$ cat src/rtl/pwm_dir_multi.sv
// pwm_dir_multi: NUM_CH PWM/direction channels on one shared period counter, with
// boundary-applied shadow settings and dead-time on reversal. Option macro: PWM_CENTER_ALIGNED_EN.
module pwm_dir_multi #(
  parameter int NUM_CH          = 2,
  parameter int CLK_FREQUENCY   = 60_000_000,
  parameter int PWM_FREQUENCY   = 100_000,
  parameter int DUTY_BITS       = 7,
  parameter int DUTY_MAX        = 100,
  parameter int DEADTIME_CYCLES = 60
) (
  input  logic                          clk,
  input  logic                          reset,
  input  logic                          en,
  input  logic                          update,
  input  logic [NUM_CH*DUTY_BITS-1:0]   duty,
  input  logic [NUM_CH-1:0]             dir_in,
  input  logic [NUM_CH-1:0]             float,
  output logic [NUM_CH-1:0]             pwm,
  output logic [NUM_CH-1:0]             dir_out,
  output logic [NUM_CH-1:0]             float_n,
  output logic                          period_start
);

  localparam int PERIOD_COUNT = CLK_FREQUENCY / PWM_FREQUENCY;
  localparam int DUTY_STEP    = PERIOD_COUNT / DUTY_MAX;
  localparam int CW           = $clog2(PERIOD_COUNT);
  localparam int TW           = $clog2(PERIOD_COUNT + 1);
  localparam int DW           = $clog2(DEADTIME_CYCLES + 1);
  localparam logic [CW-1:0] CNT_LAST  = CW'(PERIOD_COUNT - 1);
  localparam logic [DW-1:0] DEAD_LAST = DW'(DEADTIME_CYCLES - 1);

  typedef enum logic [1:0] {ST_RUN, ST_DEAD, ST_WAIT} state_t;

  logic [CW-1:0] cnt_q, cnt_d;
  logic          period_start_q, period_start_d;
  logic          boundary;
  logic          load;

  assign boundary = en && (cnt_q == CNT_LAST);
  // With the block disabled, active settings track the shadow continuously.
  assign load     = boundary || !en;

  always_comb begin
    cnt_d = cnt_q + 1'b1;
    if (!en || cnt_q == CNT_LAST) begin
      cnt_d = '0;
    end
    period_start_d = boundary;
  end

  always_ff @(posedge clk) begin
    if (reset) begin
      cnt_q          <= '0;
      period_start_q <= 1'b0;
    end else begin
      cnt_q          <= cnt_d;
      period_start_q <= period_start_d;
    end
  end

  assign period_start = period_start_q;

  genvar gi;
  generate
    for (gi = 0; gi < NUM_CH; gi++) begin : g_ch
      logic [DUTY_BITS-1:0] duty_sh_q, duty_sh_d;
      logic                 dir_sh_q, dir_sh_d;
      logic                 float_sh_q, float_sh_d;
      logic [TW-1:0]        thr_q, thr_d;
      logic [TW-1:0]        thr_new;
      logic                 act_float_q, act_float_d;
      logic                 float_n_q, float_n_d;
      logic                 dir_out_q, dir_out_d;
      logic                 tgt_dir_q, tgt_dir_d;
      logic [DW-1:0]        dead_q, dead_d;
      state_t               state_q, state_d;
      logic                 pwm_q, pwm_d;
      logic                 in_window;
      int                   duty_int;
`ifdef PWM_CENTER_ALIGNED_EN
      logic [TW-1:0]        start_q, start_d, end_q, end_d, start_new;
`endif

      always_comb begin
        duty_sh_d  = duty_sh_q;
        dir_sh_d   = dir_sh_q;
        float_sh_d = float_sh_q;
        if (update) begin
          duty_sh_d  = duty[gi*DUTY_BITS +: DUTY_BITS];
          dir_sh_d   = dir_in[gi];
          float_sh_d = float[gi];
        end

        duty_int = int'(duty_sh_q);
        if (duty_int > DUTY_MAX) begin
          duty_int = DUTY_MAX;
        end
        thr_new = TW'(duty_int * DUTY_STEP);

        thr_d       = thr_q;
        act_float_d = act_float_q;
        float_n_d   = float_n_q;
`ifdef PWM_CENTER_ALIGNED_EN
        start_new = TW'((PERIOD_COUNT - int'(thr_new)) / 2);
        start_d   = start_q;
        end_d     = end_q;
`endif
        if (load) begin
          thr_d       = thr_new;
          act_float_d = float_sh_q;
          float_n_d   = ~float_sh_q;
`ifdef PWM_CENTER_ALIGNED_EN
          start_d     = start_new;
          end_d       = start_new + thr_new;
`endif
        end

        state_d   = state_q;
        dead_d    = dead_q;
        dir_out_d = dir_out_q;
        tgt_dir_d = tgt_dir_q;
        if (!en) begin
          state_d   = ST_RUN;
          dir_out_d = dir_sh_q;
        end else begin
          case (state_q)
            ST_RUN, ST_WAIT: begin
              // The shadow dir is what active receives on this boundary.
              if (boundary) begin
                if (dir_sh_q != dir_out_q) begin
                  state_d   = ST_DEAD;
                  dead_d    = '0;
                  tgt_dir_d = dir_sh_q;
                end else begin
                  state_d = ST_RUN;
                end
              end
            end
            ST_DEAD: begin
              if (dead_q == DEAD_LAST) begin
                dir_out_d = tgt_dir_q;
                state_d   = ST_WAIT;
              end else begin
                dead_d = dead_q + 1'b1;
              end
            end
            default: state_d = ST_RUN;
          endcase
        end

`ifdef PWM_CENTER_ALIGNED_EN
        in_window = (TW'(cnt_q) >= start_q) && (TW'(cnt_q) < end_q);
`else
        in_window = TW'(cnt_q) < thr_q;
`endif
        pwm_d = en && !act_float_q && in_window &&
                (state_q == ST_RUN) && (state_d == ST_RUN);
      end

      always_ff @(posedge clk) begin
        if (reset) begin
          duty_sh_q   <= '0;
          dir_sh_q    <= 1'b0;
          float_sh_q  <= 1'b0;
          thr_q       <= '0;
          act_float_q <= 1'b0;
          float_n_q   <= 1'b0;
          dir_out_q   <= 1'b0;
          tgt_dir_q   <= 1'b0;
          dead_q      <= '0;
          state_q     <= ST_RUN;
          pwm_q       <= 1'b0;
`ifdef PWM_CENTER_ALIGNED_EN
          start_q     <= '0;
          end_q       <= '0;
`endif
        end else begin
          duty_sh_q   <= duty_sh_d;
          dir_sh_q    <= dir_sh_d;
          float_sh_q  <= float_sh_d;
          thr_q       <= thr_d;
          act_float_q <= act_float_d;
          float_n_q   <= float_n_d;
          dir_out_q   <= dir_out_d;
          tgt_dir_q   <= tgt_dir_d;
          dead_q      <= dead_d;
          state_q     <= state_d;
          pwm_q       <= pwm_d;
`ifdef PWM_CENTER_ALIGNED_EN
          start_q     <= start_d;
          end_q       <= end_d;
`endif
        end
      end

      assign pwm[gi]     = pwm_q;
      assign dir_out[gi] = dir_out_q;
      assign float_n[gi] = float_n_q;
    end
  endgenerate

endmodule

$ cat config.mk
export PLATFORM = asap7
export DESIGN_NAME = pwm_dir_multi
export DESIGN_NICKNAME = d
export VERILOG_FILES = /design/src/rtl/pwm_dir_multi.sv
export SDC_FILE = /design/constraint.sdc
export NUM_CORES = 1
export LEC_CHECK = 0
export BUFFER_PORTS_ARGS = -buffer_cell BUFx4_ASAP7_75t_R
export CAP_MARGIN = 20
export CORE_ASPECT_RATIO = 0.9
export CORE_UTILIZATION = 45
export CORNER = WC
export DETAILED_ROUTE_END_ITERATION = 6
export GPL_ROUTABILITY_DRIVEN = 1
export GPL_TIMING_DRIVEN = 0
export PLACE_DENSITY = 0.71
export SYNTH_ARGS = -nofsm -noshare
export SYNTH_HDL_FRONTEND = slang
export SYNTH_SLANG_ARGS = --single-unit
$ cat constraint.sdc
# times in ps, capacitances in fF
create_clock -name clk -period 780 [get_ports clk]
set_clock_uncertainty 20 [all_clocks]
set_input_delay 117 -clock clk [delete_from_list [all_inputs] [get_ports clk]]
set_output_delay 117 -clock clk [all_outputs]
set_load 1 [all_outputs]
==> Implementation_results.wiki, run 1 <==
{| class="wikitable"
! Metric !! Value
|-
| Outcome || completed
|-
| Proportion of synthesized flip-flops having asynchronous set or reset || 0%
|-
| LEAKAGE || 884 nW
|-
| Switching fraction of total power || 23.3%
|-
| Starting density of the core || 46.6%
|-
| Power density over cell area || 3020 nW/um^2
|-
| Post-DR wirelength/cell || 1.74 um
|-
| Clock tree root driver cell || BUFx4_ASAP7_75t_R
|-
| Post-route fraction of the period consumed by the critical path || a little over three fifths
|-
| Share of power burned in combinational logic || about 17%
|-
| Register-to-Register Setup Slack || between 200 and 300 ps
|-
| Number of vias in the routed layout || roughly 4,200
|-
| Core region area || 132 sq um
|-
| Die area || roughly 190 sq um
|-
| Synthesized area per cell || 0.121 sq um
|-
| # IOs || 29
|-
| Total net switching power || 0.0000488 W
|-
| RSZ-0062 raised after global routing || no
|-
| Endpoint type of the worst setup path || register
|-
| Number of detailed-routing iterations run before antenna repair || 3
|-
| Number of buffers between clock root and the deepest sink || 2
|-
| Post-place setup slack || 294 ps
|-
| Remaining global-route overflow || 0
|-
| Wire length of the first global-routing pass || 1780 um
|-
| Type of the worst min-delay path || in2reg
|-
| Critical Setup Path Class || reg2reg
|-
| Top cell type's share of synthesized area || about 35%
|-
| DR iter-0 viols || just over 70
|-
| Largest area contributor in the synthesized netlist || DFFHQNx1_ASAP7_75t_R
|-
| Highest achievable clock rate || 2.04 GHz
|-
| Synthesis-to-layout area growth || 12.3%
|-
| Total of cells resized after clock tree synthesis || 0
|-
| Count of fill cells added during filler insertion || 695
|-
| Top cell types by occurrence after synthesis || DFFHQNx1_ASAP7_75t_R, INVx1_ASAP7_75t_R, BUFx2_ASAP7_75t_R
|-
| Fraction of layout cells with a size suffix above 1 || 40.8%
|-
| Tmin final || 491 ps
|-
| Synthesized instance count || 508
|-
| Number of nets in the final layout || 568
|-
| Largest net degree at the start of global routing || 13
|-
| Clock network fraction of total power || a little under two fifths
|-
| Worst setup margin || 289 ps
|-
| Relative slew margins || 59.7%
|-
| Detailed Place HPWL || roughly 850 um
|-
| Number of hold-slack violations in the final timing report || 0
|-
| Peak supply drop || 1.04 mV
|-
| CTS tree || built
|-
| Share of total power in sequential cells || 45.2%
|-
| Prevailing post-synth register cell || DFFHQNx1_ASAP7_75t_R
|-
| Most repeated cell in the gate-level netlist after synthesis || DFFHQNx1_ASAP7_75t_R
|-
| Final antenna diode count || 0
|-
| Total number of clock tree sinks || 73
|-
| Worst path required time || 833 ps
|-
| GP Congestion || ~0.57
|-
| Port bufs || 27
|-
| Number of global-route vias before repair || ~3,900
|-
| Kind of start point of the critical path || register
|-
| Average vias per placed instance || 6.69
|-
| Number of unique standard cell types used by synthesis || between 40 and 50
|-
| Die extent in x || 14.3 um
|-
| Launching point of the worst reg2reg path || cnt_q[1]
|-
| GRT Resource Usage Total || 7.33%
|-
| Worst Setup SP || cnt_q[1]
|-
| Hold_buf cts || 0
|-
| Detailed-route DRC error count || 0
|-
| Total negative setup slack || 0 ps
|-
| Synthesized cell area || just over 60 sq um
|-
| Leading post-synthesis cells by cell area || DFFHQNx1_ASAP7_75t_R, BUFx2_ASAP7_75t_R, NAND2x1_ASAP7_75t_R
|-
| Setup fix buffers added after clock tree synthesis || 0
|-
| Max-cap violations || 0
|-
| YS warnings || 1
|-
| Transition time at the pin with the least slew margin || 129 ps
|-
| Clock-pin slew on the worst setup and hold paths || 35 ps
|-
| Level count of the clock H-tree || 3
|-
| Internal cell power || between 0.00015 and 0.0002 W
|-
| Final number of max-transition violations || 0
|-
| Count of endpoints failing setup in the final report || 0
|-
| Die Height || 13.1 um
|-
| Part of the Yosys area used for sequential elements || around a third
|-
| Total clock buffers created by CTS || 9
|-
| Critical hold path startpoint || reset
|-
| Arrival @ worst endpoint || between 500 and 600 ps
|-
| Site row count || 40
|-
| Total nets after synthesis || 530
|-
| DRT antenna net count || 0
|-
| Flip-flop and latch count after synthesis || 73
|-
| Worst-Skew Late Latency || 93 ps
|-
| Sum of routed wire length over all layers || 1100 um
|-
| Max FO, Critical Path || 10
|}
[per-layer routing]
layer	track usage (%)	routed length, um
M7	0	0
M6	0	0
M5	1.77	21
M4	2.25	64
M3	15.1	549
M2	16.6	460
[final timing paths]
| path | endpoint | depth (start not counted) |
|---|---|---|
| setup / recovery | g_ch[1].thr_q[2] | 7 |
| hold / removal | g_ch[0].dead_q[0] | 2 |
| setup reg to reg | g_ch[1].thr_q[2] | 7 |
| hold reg to reg | g_ch[0].dead_q[3] | 1 |
[final cells by class]
cell class	instances	area [sq um]	area share, %
plain buffers	69	5.39	7.80
clock buffers	15	2.39	3.46
clock inverters	1	0.0729	0.105
inverters	68	3.00	4.34
multi-input cells	298	32.0	46.2
flip-flops and latches	73	21.3	30.8
well taps	80	2.33	3.37
repair buffers	27	2.76	3.98
[per-stage QoR]
stage	power, W	utilization, %	std cells	area, sq um	hold slack (ps)
finish	0.000209	52.3	631	69.2	44.8
global placement	0.000134	50.4	615	66.7	67.7
detailed placement	0.000134	50.4	615	66.7	71.1
global route	0.000215	52.3	631	69.2	42.1
floorplan	0.000128	-	508	61.6	63.5
CTS	0.000210	52.3	631	69.2	44.2
[state kept, by name, summed over array words and instances, names as in the netlist]
signal and count:
g_ch.thr_q 18, g_ch.float_sh_q 2, g_ch.duty_sh_q 14, g_ch.dead_q 12, g_ch.dir_out_q 2, cnt_q 10
g_ch.pwm_q 2, g_ch.tgt_dir_q 2, g_ch.state_q 4, g_ch.act_float_q 2, g_ch.float_n_q 2, g_ch.dir_sh_q 2
period_start 1
[power by group through the flow]
stage,combinational [W],clock (W),sequential [W]
global placement,0.0000358,0,0.0000979
finish,0.0000363,0.0000785,0.0000945
detailed placement,0.0000362,0,0.0000979
global route,0.0000380,0.0000823,0.0000946
floorplan,0.0000302,0,0.0000974
CTS,0.0000363,0.0000796,0.0000945
[critical path, cell delays in order (launching register included)]
cell,delay [ps]
DFFHQNx1_ASAP7_75t_R,124
NOR3x2_ASAP7_75t_R,39
AND5x2_ASAP7_75t_R,86
AO21x1_ASAP7_75t_R,39
BUFx3_ASAP7_75t_R,40
BUFx3_ASAP7_75t_R,47
AND3x1_ASAP7_75t_R,41
OA21x2_ASAP7_75t_R,30
[cell usage in the layout (no fill, tap or decap), types with 3 or more instances in the layout]
cell / n
OR2x2_ASAP7_75t_R: 8
AND4x1_ASAP7_75t_R: 8
BUFx4_ASAP7_75t_R: 36
AND2x4_ASAP7_75t_R: 4
AO22x1_ASAP7_75t_R: 3
XNOR2x2_ASAP7_75t_R: 10
NAND2x1_ASAP7_75t_R: 46
OR3x1_ASAP7_75t_R: 15
AND5x1_ASAP7_75t_R: 3
AO21x1_ASAP7_75t_R: 20
AND3x1_ASAP7_75t_R: 29
INVx1_ASAP7_75t_R: 67
BUFx2_ASAP7_75t_R: 59
OR5x1_ASAP7_75t_R: 4
XOR2x2_ASAP7_75t_R: 8
BUFx3_ASAP7_75t_R: 8
OAI21x1_ASAP7_75t_R: 9
MAJx2_ASAP7_75t_R: 5
OA211x2_ASAP7_75t_R: 34
AOI21x1_ASAP7_75t_R: 6
OA21x2_ASAP7_75t_R: 12
AO32x1_ASAP7_75t_R: 13
XNOR2x1_ASAP7_75t_R: 3
NOR2x1_ASAP7_75t_R: 15
AND2x2_ASAP7_75t_R: 21
DFFHQNx1_ASAP7_75t_R: 73
OR4x1_ASAP7_75t_R: 5
[cells by family after synthesis]
family          share of synthesized area (%)
compound gates                           19.5
xor+xnor                                 5.53
fa+ha+maj                                1.06
buf+inv                                  13.6
flops                                    34.5
simple gates                             25.7
No activity file was read; power rests on OpenSTA's default activity.
==> inputs of run 2 (changes only) <==
- clock period: 780 -> 456 ps (I/O delays scaled with it)
==> run 2 against run 1 <==
  * Flip-flop and latch count unchanged
  * Clock-buffer cell count unchanged
  * Critical path depth unchanged
  * Non-clock buffer count increased by 31
  * Combinational power increased by 78%
  * First-iteration DRC count decreased by 15%
  * Highest routed layer unchanged
  * Sequential power increased by 70%
  * Largest cell class unchanged
  * Critical path type unchanged
  * Critical endpoint is now g_ch[0].thr_q[4]
  * Register-to-register slack got worse by 280 ps
  * Core utilization increased by 1.9 points
  * Final area increased by 3.6%
==> Implementation_results.wiki, run 2 (same netlist as run 1, synthesis figures left out) <==
{| class="wikitable"
! Metric !! Value
|-
| R2r worst-path depth || 7
|-
| Die extent in x || between 10 and 15 um
|-
| Hold slack final || 17.1 ps
|-
| Cell count of the worst hold path || 3
|-
| Die area || 188 sq um
|-
| Arrival @ worst endpoint || approximately 510 ps
|-
| # IOs || 29
|-
| Max-cap violations || 0
|-
| Starting density of the core || 46.6%
|-
| Total negative setup slack || 0 ps
|-
| Type of the worst min-delay path || in2reg
|-
| Count of fill cells added during filler insertion || approximately 700
|-
| Number of nets in the final layout || 599
|-
| Critical hold path startpoint || reset
|-
| Relative slew margins || 59.8%
|-
| FF-to-FF End || g_ch[0].thr_q[4]
|-
| Max FO, Critical Path || 8
|-
| Port bufs || 27
|-
| Register with the highest flop count || g_ch.thr_q
|-
| Endpoint type of the worst setup path || register
|-
| Most common library cell in the layout ignoring fill and taps || BUFx2_ASAP7_75t_R
|-
| Biggest registers after layout || g_ch.thr_q x18, g_ch.duty_sh_q x14, g_ch.dead_q x12
|-
| Total clock buffers created by CTS || 9
|-
| Number of hold-slack violations in the final timing report || 0
|-
| Remaining global-route overflow || 0
|-
| Power density over cell area || ~5000 nW/um^2
|-
| Max FFs per register || 18
|-
| Total number of clock tree sinks || 73
|-
| Critical Path Slowest Stage Cell || DFFHQNx1_ASAP7_75t_R
|-
| Core region area || 132 sq um
|-
| Post-route fraction of the period consumed by the critical path || 98.7%
|-
| Number of detailed-routing iterations run before antenna repair || 4
|-
| Critical Setup Path Class || reg2reg
|-
| Detailed-route DRC error count || 0
|-
| Most frequent cells in the layout || BUFx2_ASAP7_75t_R, DFFHQNx1_ASAP7_75t_R, INVx1_ASAP7_75t_R
|-
| Final number of max-transition violations || 0
|-
| Wire length of the first global-routing pass || 1810 um
|-
| GRT Resource Usage Total || under 10%
|-
| CTS tree || built
|-
| Number of global-route vias before repair || around 4,000
|-
| Worst path required time || 511 ps
|-
| Fraction of layout cells with a size suffix above 1 || 44.5%
|-
| Critical path, cell by cell || INVx1, AND5x2, AO21x1, BUFx6f, AND2x4, AND4x1, AO21x2
|-
| Delay of the slowest critical-path stage || just over 90 ps
|-
| Clock-pin slew on the worst setup and hold paths || 36 ps
|-
| Detailed Place HPWL || 845 um
|-
| DRT antenna net count || 0
|-
| Multi-input combinational cell area || 32.0 sq um
|-
| GP Congestion || roughly 0.57
|-
| Register-to-Register Setup Slack || 6 ps
|-
| Number of buffers between clock root and the deepest sink || 2
|-
| LEAKAGE || ~930 nW
|-
| DR iter-0 viols || 61
|-
| Final antenna diode count || 0
|-
| Tmin final || 450 ps
|-
| Clock tree root driver cell || BUFx4_ASAP7_75t_R
|-
| Final Total Pwr || 0.000361 W
|-
| Count of endpoints failing setup in the final report || 0
|-
| Peak supply drop || about 1.8 mV
|-
| Kind of start point of the critical path || register
|-
| Number of vias in the routed layout || 4,364
|-
| Seq. cell area || 21.3 sq um
|-
| Sum of routed wire length over all layers || 1130 um
|-
| Site row count || 40
|-
| Synthesis-to-layout area growth || 16.3%
|-
| Largest net degree at the start of global routing || 13
|-
| Die Height || 13.1 um
|-
| Post-DR wirelength/cell || 1.71 um
|-
| Average vias per placed instance || between 6 and 7
|-
| Level count of the clock H-tree || 3
|-
| Transition time at the pin with the least slew margin || 129 ps
|-
| Launching point of the worst reg2reg path || cnt_q[6]
|-
| Outcome || completed
|-
| Highest achievable clock rate || 2.22 GHz
|-
| Worst-Skew Late Latency || 93 ps
|-
| Endpoint, Worst Hold || g_ch[0].dead_q[0]
|}
-- run 2: cell count changes in the layout (fill, tap and decap cells not counted), sizes merged --
cell / previous run / this run
BUF: 111 / 142
-- run 2: worst max path at each step --
stage,to,slack (ps),depth (start not counted),from
2_1_floorplan,g_ch[0].dead_q[4],2,6,cnt_q[1]
3_3_place_gp,g_ch[1].thr_q[2],-28,7,cnt_q[1]
3_5_place_dp,g_ch[0].float_n_q,-30,7,cnt_q[1]
4_1_cts,g_ch[0].thr_q[8],1,7,g_ch[0].duty_sh_q[2]
5_1_grt,cnt_q[9],-0.04,7,cnt_q[2]
6_report,g_ch[0].thr_q[4],6,7,cnt_q[6]
-- run 2: what timing repair did --
item / 4_1_cts / 5_1_grt
setup buffers: 11 / 20
gates resized for setup: 4 / 5
hold buffers: 1 / 0
endpoints found under the setup margin: 31 / 22
endpoints found under the hold margin: 2 / 0
pin swaps: 3 / 7
-- run 2: worst max-delay path: cells and delay by family, from the launching register on --
family / cells / cell delay, ps
compound gates: 2 / 67
buf+inv: 2 / 79
flops: 1 / 92
simple gates: 3 / 170
-- run 2: report_power, final --
group,internal [W],leakage [nW],total [W],switching (W)
registers,0.000156,195,0.000161,0.00000462
clock network,0.0000819,47.0,0.000135,0.0000531
logic,0.0000368,690,0.0000647,0.0000272
-- run 2: metal layers --
metal,vias to the layer above,part of all wire [%],wire (um),track usage (%)
M5,0,1.8,20,1.77
M2,2354,41,465,16.8
M1,1809,-,-,-
M7,-,0,0,0
M4,29,6.7,76,2.25
M6,0,0,0,0
M3,172,50,569,15.4
-- run 2: layout make-up --
cell class	count	share of cell area, %
multi-input cells	298	44.6
flip-flops and latches	73	29.7
plain buffers	68	7.71
repair buffers	59	7.10
inverters	68	4.23
clock buffers	15	3.33
well taps	80	3.25
clock inverters	1	0.102
-- run 2: through the flow --
step	instance area [sq um]	std cells	setup WS [ps]	utilization, %
CTS	70.2	643	1.08	53.0
floorplan	61.6	508	1.94	-
global placement	66.7	615	-28.1	50.4
detailed placement	66.7	615	-29.5	50.4
global route	71.7	662	-0.0360	54.2
finish	71.7	662	5.83	54.2
==> inputs of run 3 (changes only) <==
- BUFFER_PORTS_ARGS: -buffer_cell BUFx4_ASAP7_75t_R -> not set
- DONT_BUFFER_PORTS: not set -> 1
- PLACE_DENSITY: 0.71 -> 0.69
==> run 3 against run 2 <==
  * Register-to-register slack lost 2 ps
  * Wire length is essentially flat
  * Flip-flop and latch count is the same
  * Sequential share of layout area grew 0.33 points
  * Critical path depth is the same
  * Hold slack gained 1.5 ps
  * Final area shrank 1.1%
  * Clock-buffer cell count shrank 1
  * Sequential power is essentially flat
  * Critical endpoint is now g_ch[0].dead_q[1]
==> Implementation_results.wiki, run 3 (same netlist as run 1, synthesis figures left out) <==
{| class="wikitable"
! Metric !! Value
|-
| Outcome || completed
|-
| Number of nets in the final layout || 595
|-
| Internal cell power || 0.000282 W
|-
| Fraction of layout cells with a size suffix above 1 || about 44%
|-
| Detailed Place HPWL || around 800 um
|-
| Biggest registers after layout || g_ch.thr_q x18, g_ch.duty_sh_q x14, g_ch.dead_q x12
|-
| Sum of routed wire length over all layers || 1130 um
|-
| # IOs || 29
|-
| Post-Route Utilization || 53.6%
|-
| Final number of max-transition violations || 0
|-
| Share of total power in sequential cells || 43.4%
|-
| Number of vias in the routed layout || 4,433
|-
| Max FFs per register || 18
|-
| Synthesis-to-layout area growth || 15.0%
|-
| Tmin final || 452 ps
|-
| Max FO, Critical Path || 6
|-
| GRT Resource Usage Total || ~7.6%
|-
| Most frequent cells in the layout || BUFx2_ASAP7_75t_R, DFFHQNx1_ASAP7_75t_R, INVx1_ASAP7_75t_R
|-
| Clock-pin slew on the worst setup and hold paths || 36 ps
|-
| Relative slew margins || about three fifths
|-
| Worst setup margin || around 3.9 ps
|-
| Number of detailed-routing iterations run before antenna repair || 4
|-
| Number of hold-slack violations in the final timing report || 0
|-
| Count of endpoints failing setup in the final report || 0
|-
| Core region area || 132 sq um
|-
| Total negative setup slack || 0 ps
|-
| Die extent in x || ~14 um
|-
| Critical path, cell by cell || OR4x1, OR3x1, AO32x1, BUFx2, AND3x1, XNOR2x2, AND2x2
|-
| Delay of the slowest critical-path stage || 94 ps
|-
| Power density over cell area || 5230 nW/um^2
|-
| Critical Setup Path Class || reg2reg
|-
| Level count of the clock H-tree || 3
|-
| Post-route fraction of the period consumed by the critical path || 99.1%
|-
| Total clock buffers created by CTS || 9
|-
| GP Congestion || 0.579
|-
| Post-DR wirelength/cell || 1.72 um
|-
| Endpoint type of the worst setup path || register
|-
| Final Total Pwr || 0.000371 W
|-
| Type of the worst min-delay path || in2reg
|-
| Starting density of the core || between 40% and 50%
|-
| Site row count || 40
|-
| CTS tree || built
|-
| Detailed-route DRC error count || 0
|-
| Die Height || between 10 and 15 um
|-
| Wire length of the first global-routing pass || 1850 um
|-
| Number of buffers between clock root and the deepest sink || 2
|-
| Port bufs || 0
|-
| Post-place setup slack || -33.5 ps
|-
| Worst path required time || 510 ps
|-
| Remaining global-route overflow || 0
|-
| Peak supply drop || 2.62 mV
|-
| Clock tree root driver cell || BUFx4_ASAP7_75t_R
|-
| Largest net degree at the start of global routing || 14
|-
| Clock network fraction of total power || 39.9%
|-
| Most common library cell in the layout ignoring fill and taps || BUFx2_ASAP7_75t_R
|-
| DR iter-0 viols || 88
|-
| Number of global-route vias before repair || 4,071
|-
| Total net switching power || 0.0000881 W
|-
| Average vias per placed instance || 6.74
|-
| Multi-input combinational cell area || 32.0 sq um
|-
| Count of fill cells added during filler insertion || between 600 and 700
|-
| Register with the highest flop count || g_ch.thr_q
|-
| Switching fraction of total power || 23.7%
|-
| Total number of clock tree sinks || 73
|-
| Highest achievable clock rate || roughly 2.2 GHz
|-
| Max-cap violations || 0
|-
| Final antenna diode count || 0
|-
| LEAKAGE || between 900 and 1000 nW
|-
| Arrival @ worst endpoint || 506 ps
|-
| Critical Path Slowest Stage Cell || DFFHQNx1_ASAP7_75t_R
|-
| Transition time at the pin with the least slew margin || 126 ps
|-
| RSZ-0062 raised after global routing || yes
|-
| Die area || 188 sq um
|-
| Kind of start point of the critical path || register
|-
| DRT antenna net count || 0
|-
| Worst-Skew Late Latency || 94 ps
|-
| Seq. cell area || 21.3 sq um
|-
| Share of power burned in combinational logic || 16.6%
|}
run 3: area by class of cell:
| type | instances | share of cell area (%) |
|---|---|---|
| clock inverter | 2 | 0.267 |
| tap | 80 | 3.29 |
| clock buffer | 14 | 3.60 |
| inverter | 68 | 4.30 |
| timing repair buffer | 54 | 5.59 |
| sequential | 73 | 30.0 |
| multi-input combinational | 298 | 45.1 |
| buffer | 69 | 7.85 |
run 3: final timing paths:
check                           slack (ps)              start  depth (start not counted)                end
worst max-delay path                     4  g_ch[0].dead_q[3]                          7  g_ch[0].dead_q[1]
worst min register to register          74   g_ch[0].thr_q[3]                          1   g_ch[0].thr_q[3]
worst min-delay path                    19                 en                          4  g_ch[0].dead_q[0]
worst max register to register           4  g_ch[0].dead_q[3]                          7  g_ch[0].dead_q[1]
run 3: critical path: cells and delay by family (launching register included):
| family | cells | cell delay [ps] |
|---|---|---|
| AND/OR/NAND/NOR | 4 | 181 |
| flip-flops | 1 | 94 |
| AO/OA/AOI/OAI | 1 | 48 |
| XOR/XNOR | 1 | 46 |
| buffers and inverters | 1 | 43 |
run 3: power by group through the flow:
stage                     clock, W  combinational (W)  sequential, W
after floorplan                  0          0.0000512       0.000166
after global routing      0.000155          0.0000646       0.000161
after detailed placement         0          0.0000562       0.000167
after CTS                 0.000149          0.0000595       0.000161
final                     0.000148          0.0000617       0.000161
after global placement           0          0.0000557       0.000167
run 3: routing by layer:
metal	share of wire [%]	global-route usage (%)	vias up	routed length (um)
M4	7.1	1.62	34	80
M2	41	17.7	2379	465
M6	0	0	0	0
M5	2.8	2.61	0	32
M3	49	15.3	220	555
M7	0	0	-	0
M1	-	-	1800	-
run 3: per-stage QoR:
step | instances | hold slack [ps] | instance area, sq um
4_1_cts | 636 | 0.237 | 69.2
2_1_floorplan | 508 | 63.5 | 61.6
6_report | 658 | 18.6 | 70.9
3_5_place_dp | 588 | 69.0 | 64.0
3_3_place_gp | 588 | 68.1 | 64.0
5_1_grt | 658 | 18.3 | 70.9
run 3: repair_timing:
action | CTS | global route
setup endpoints to repair | 32 | 24
setup buffers | 12 | 21
pin swaps | 5 | 7
resized for setup | 4 | 6
hold buffers | 20 | 1
hold endpoints to repair | 21 | 1
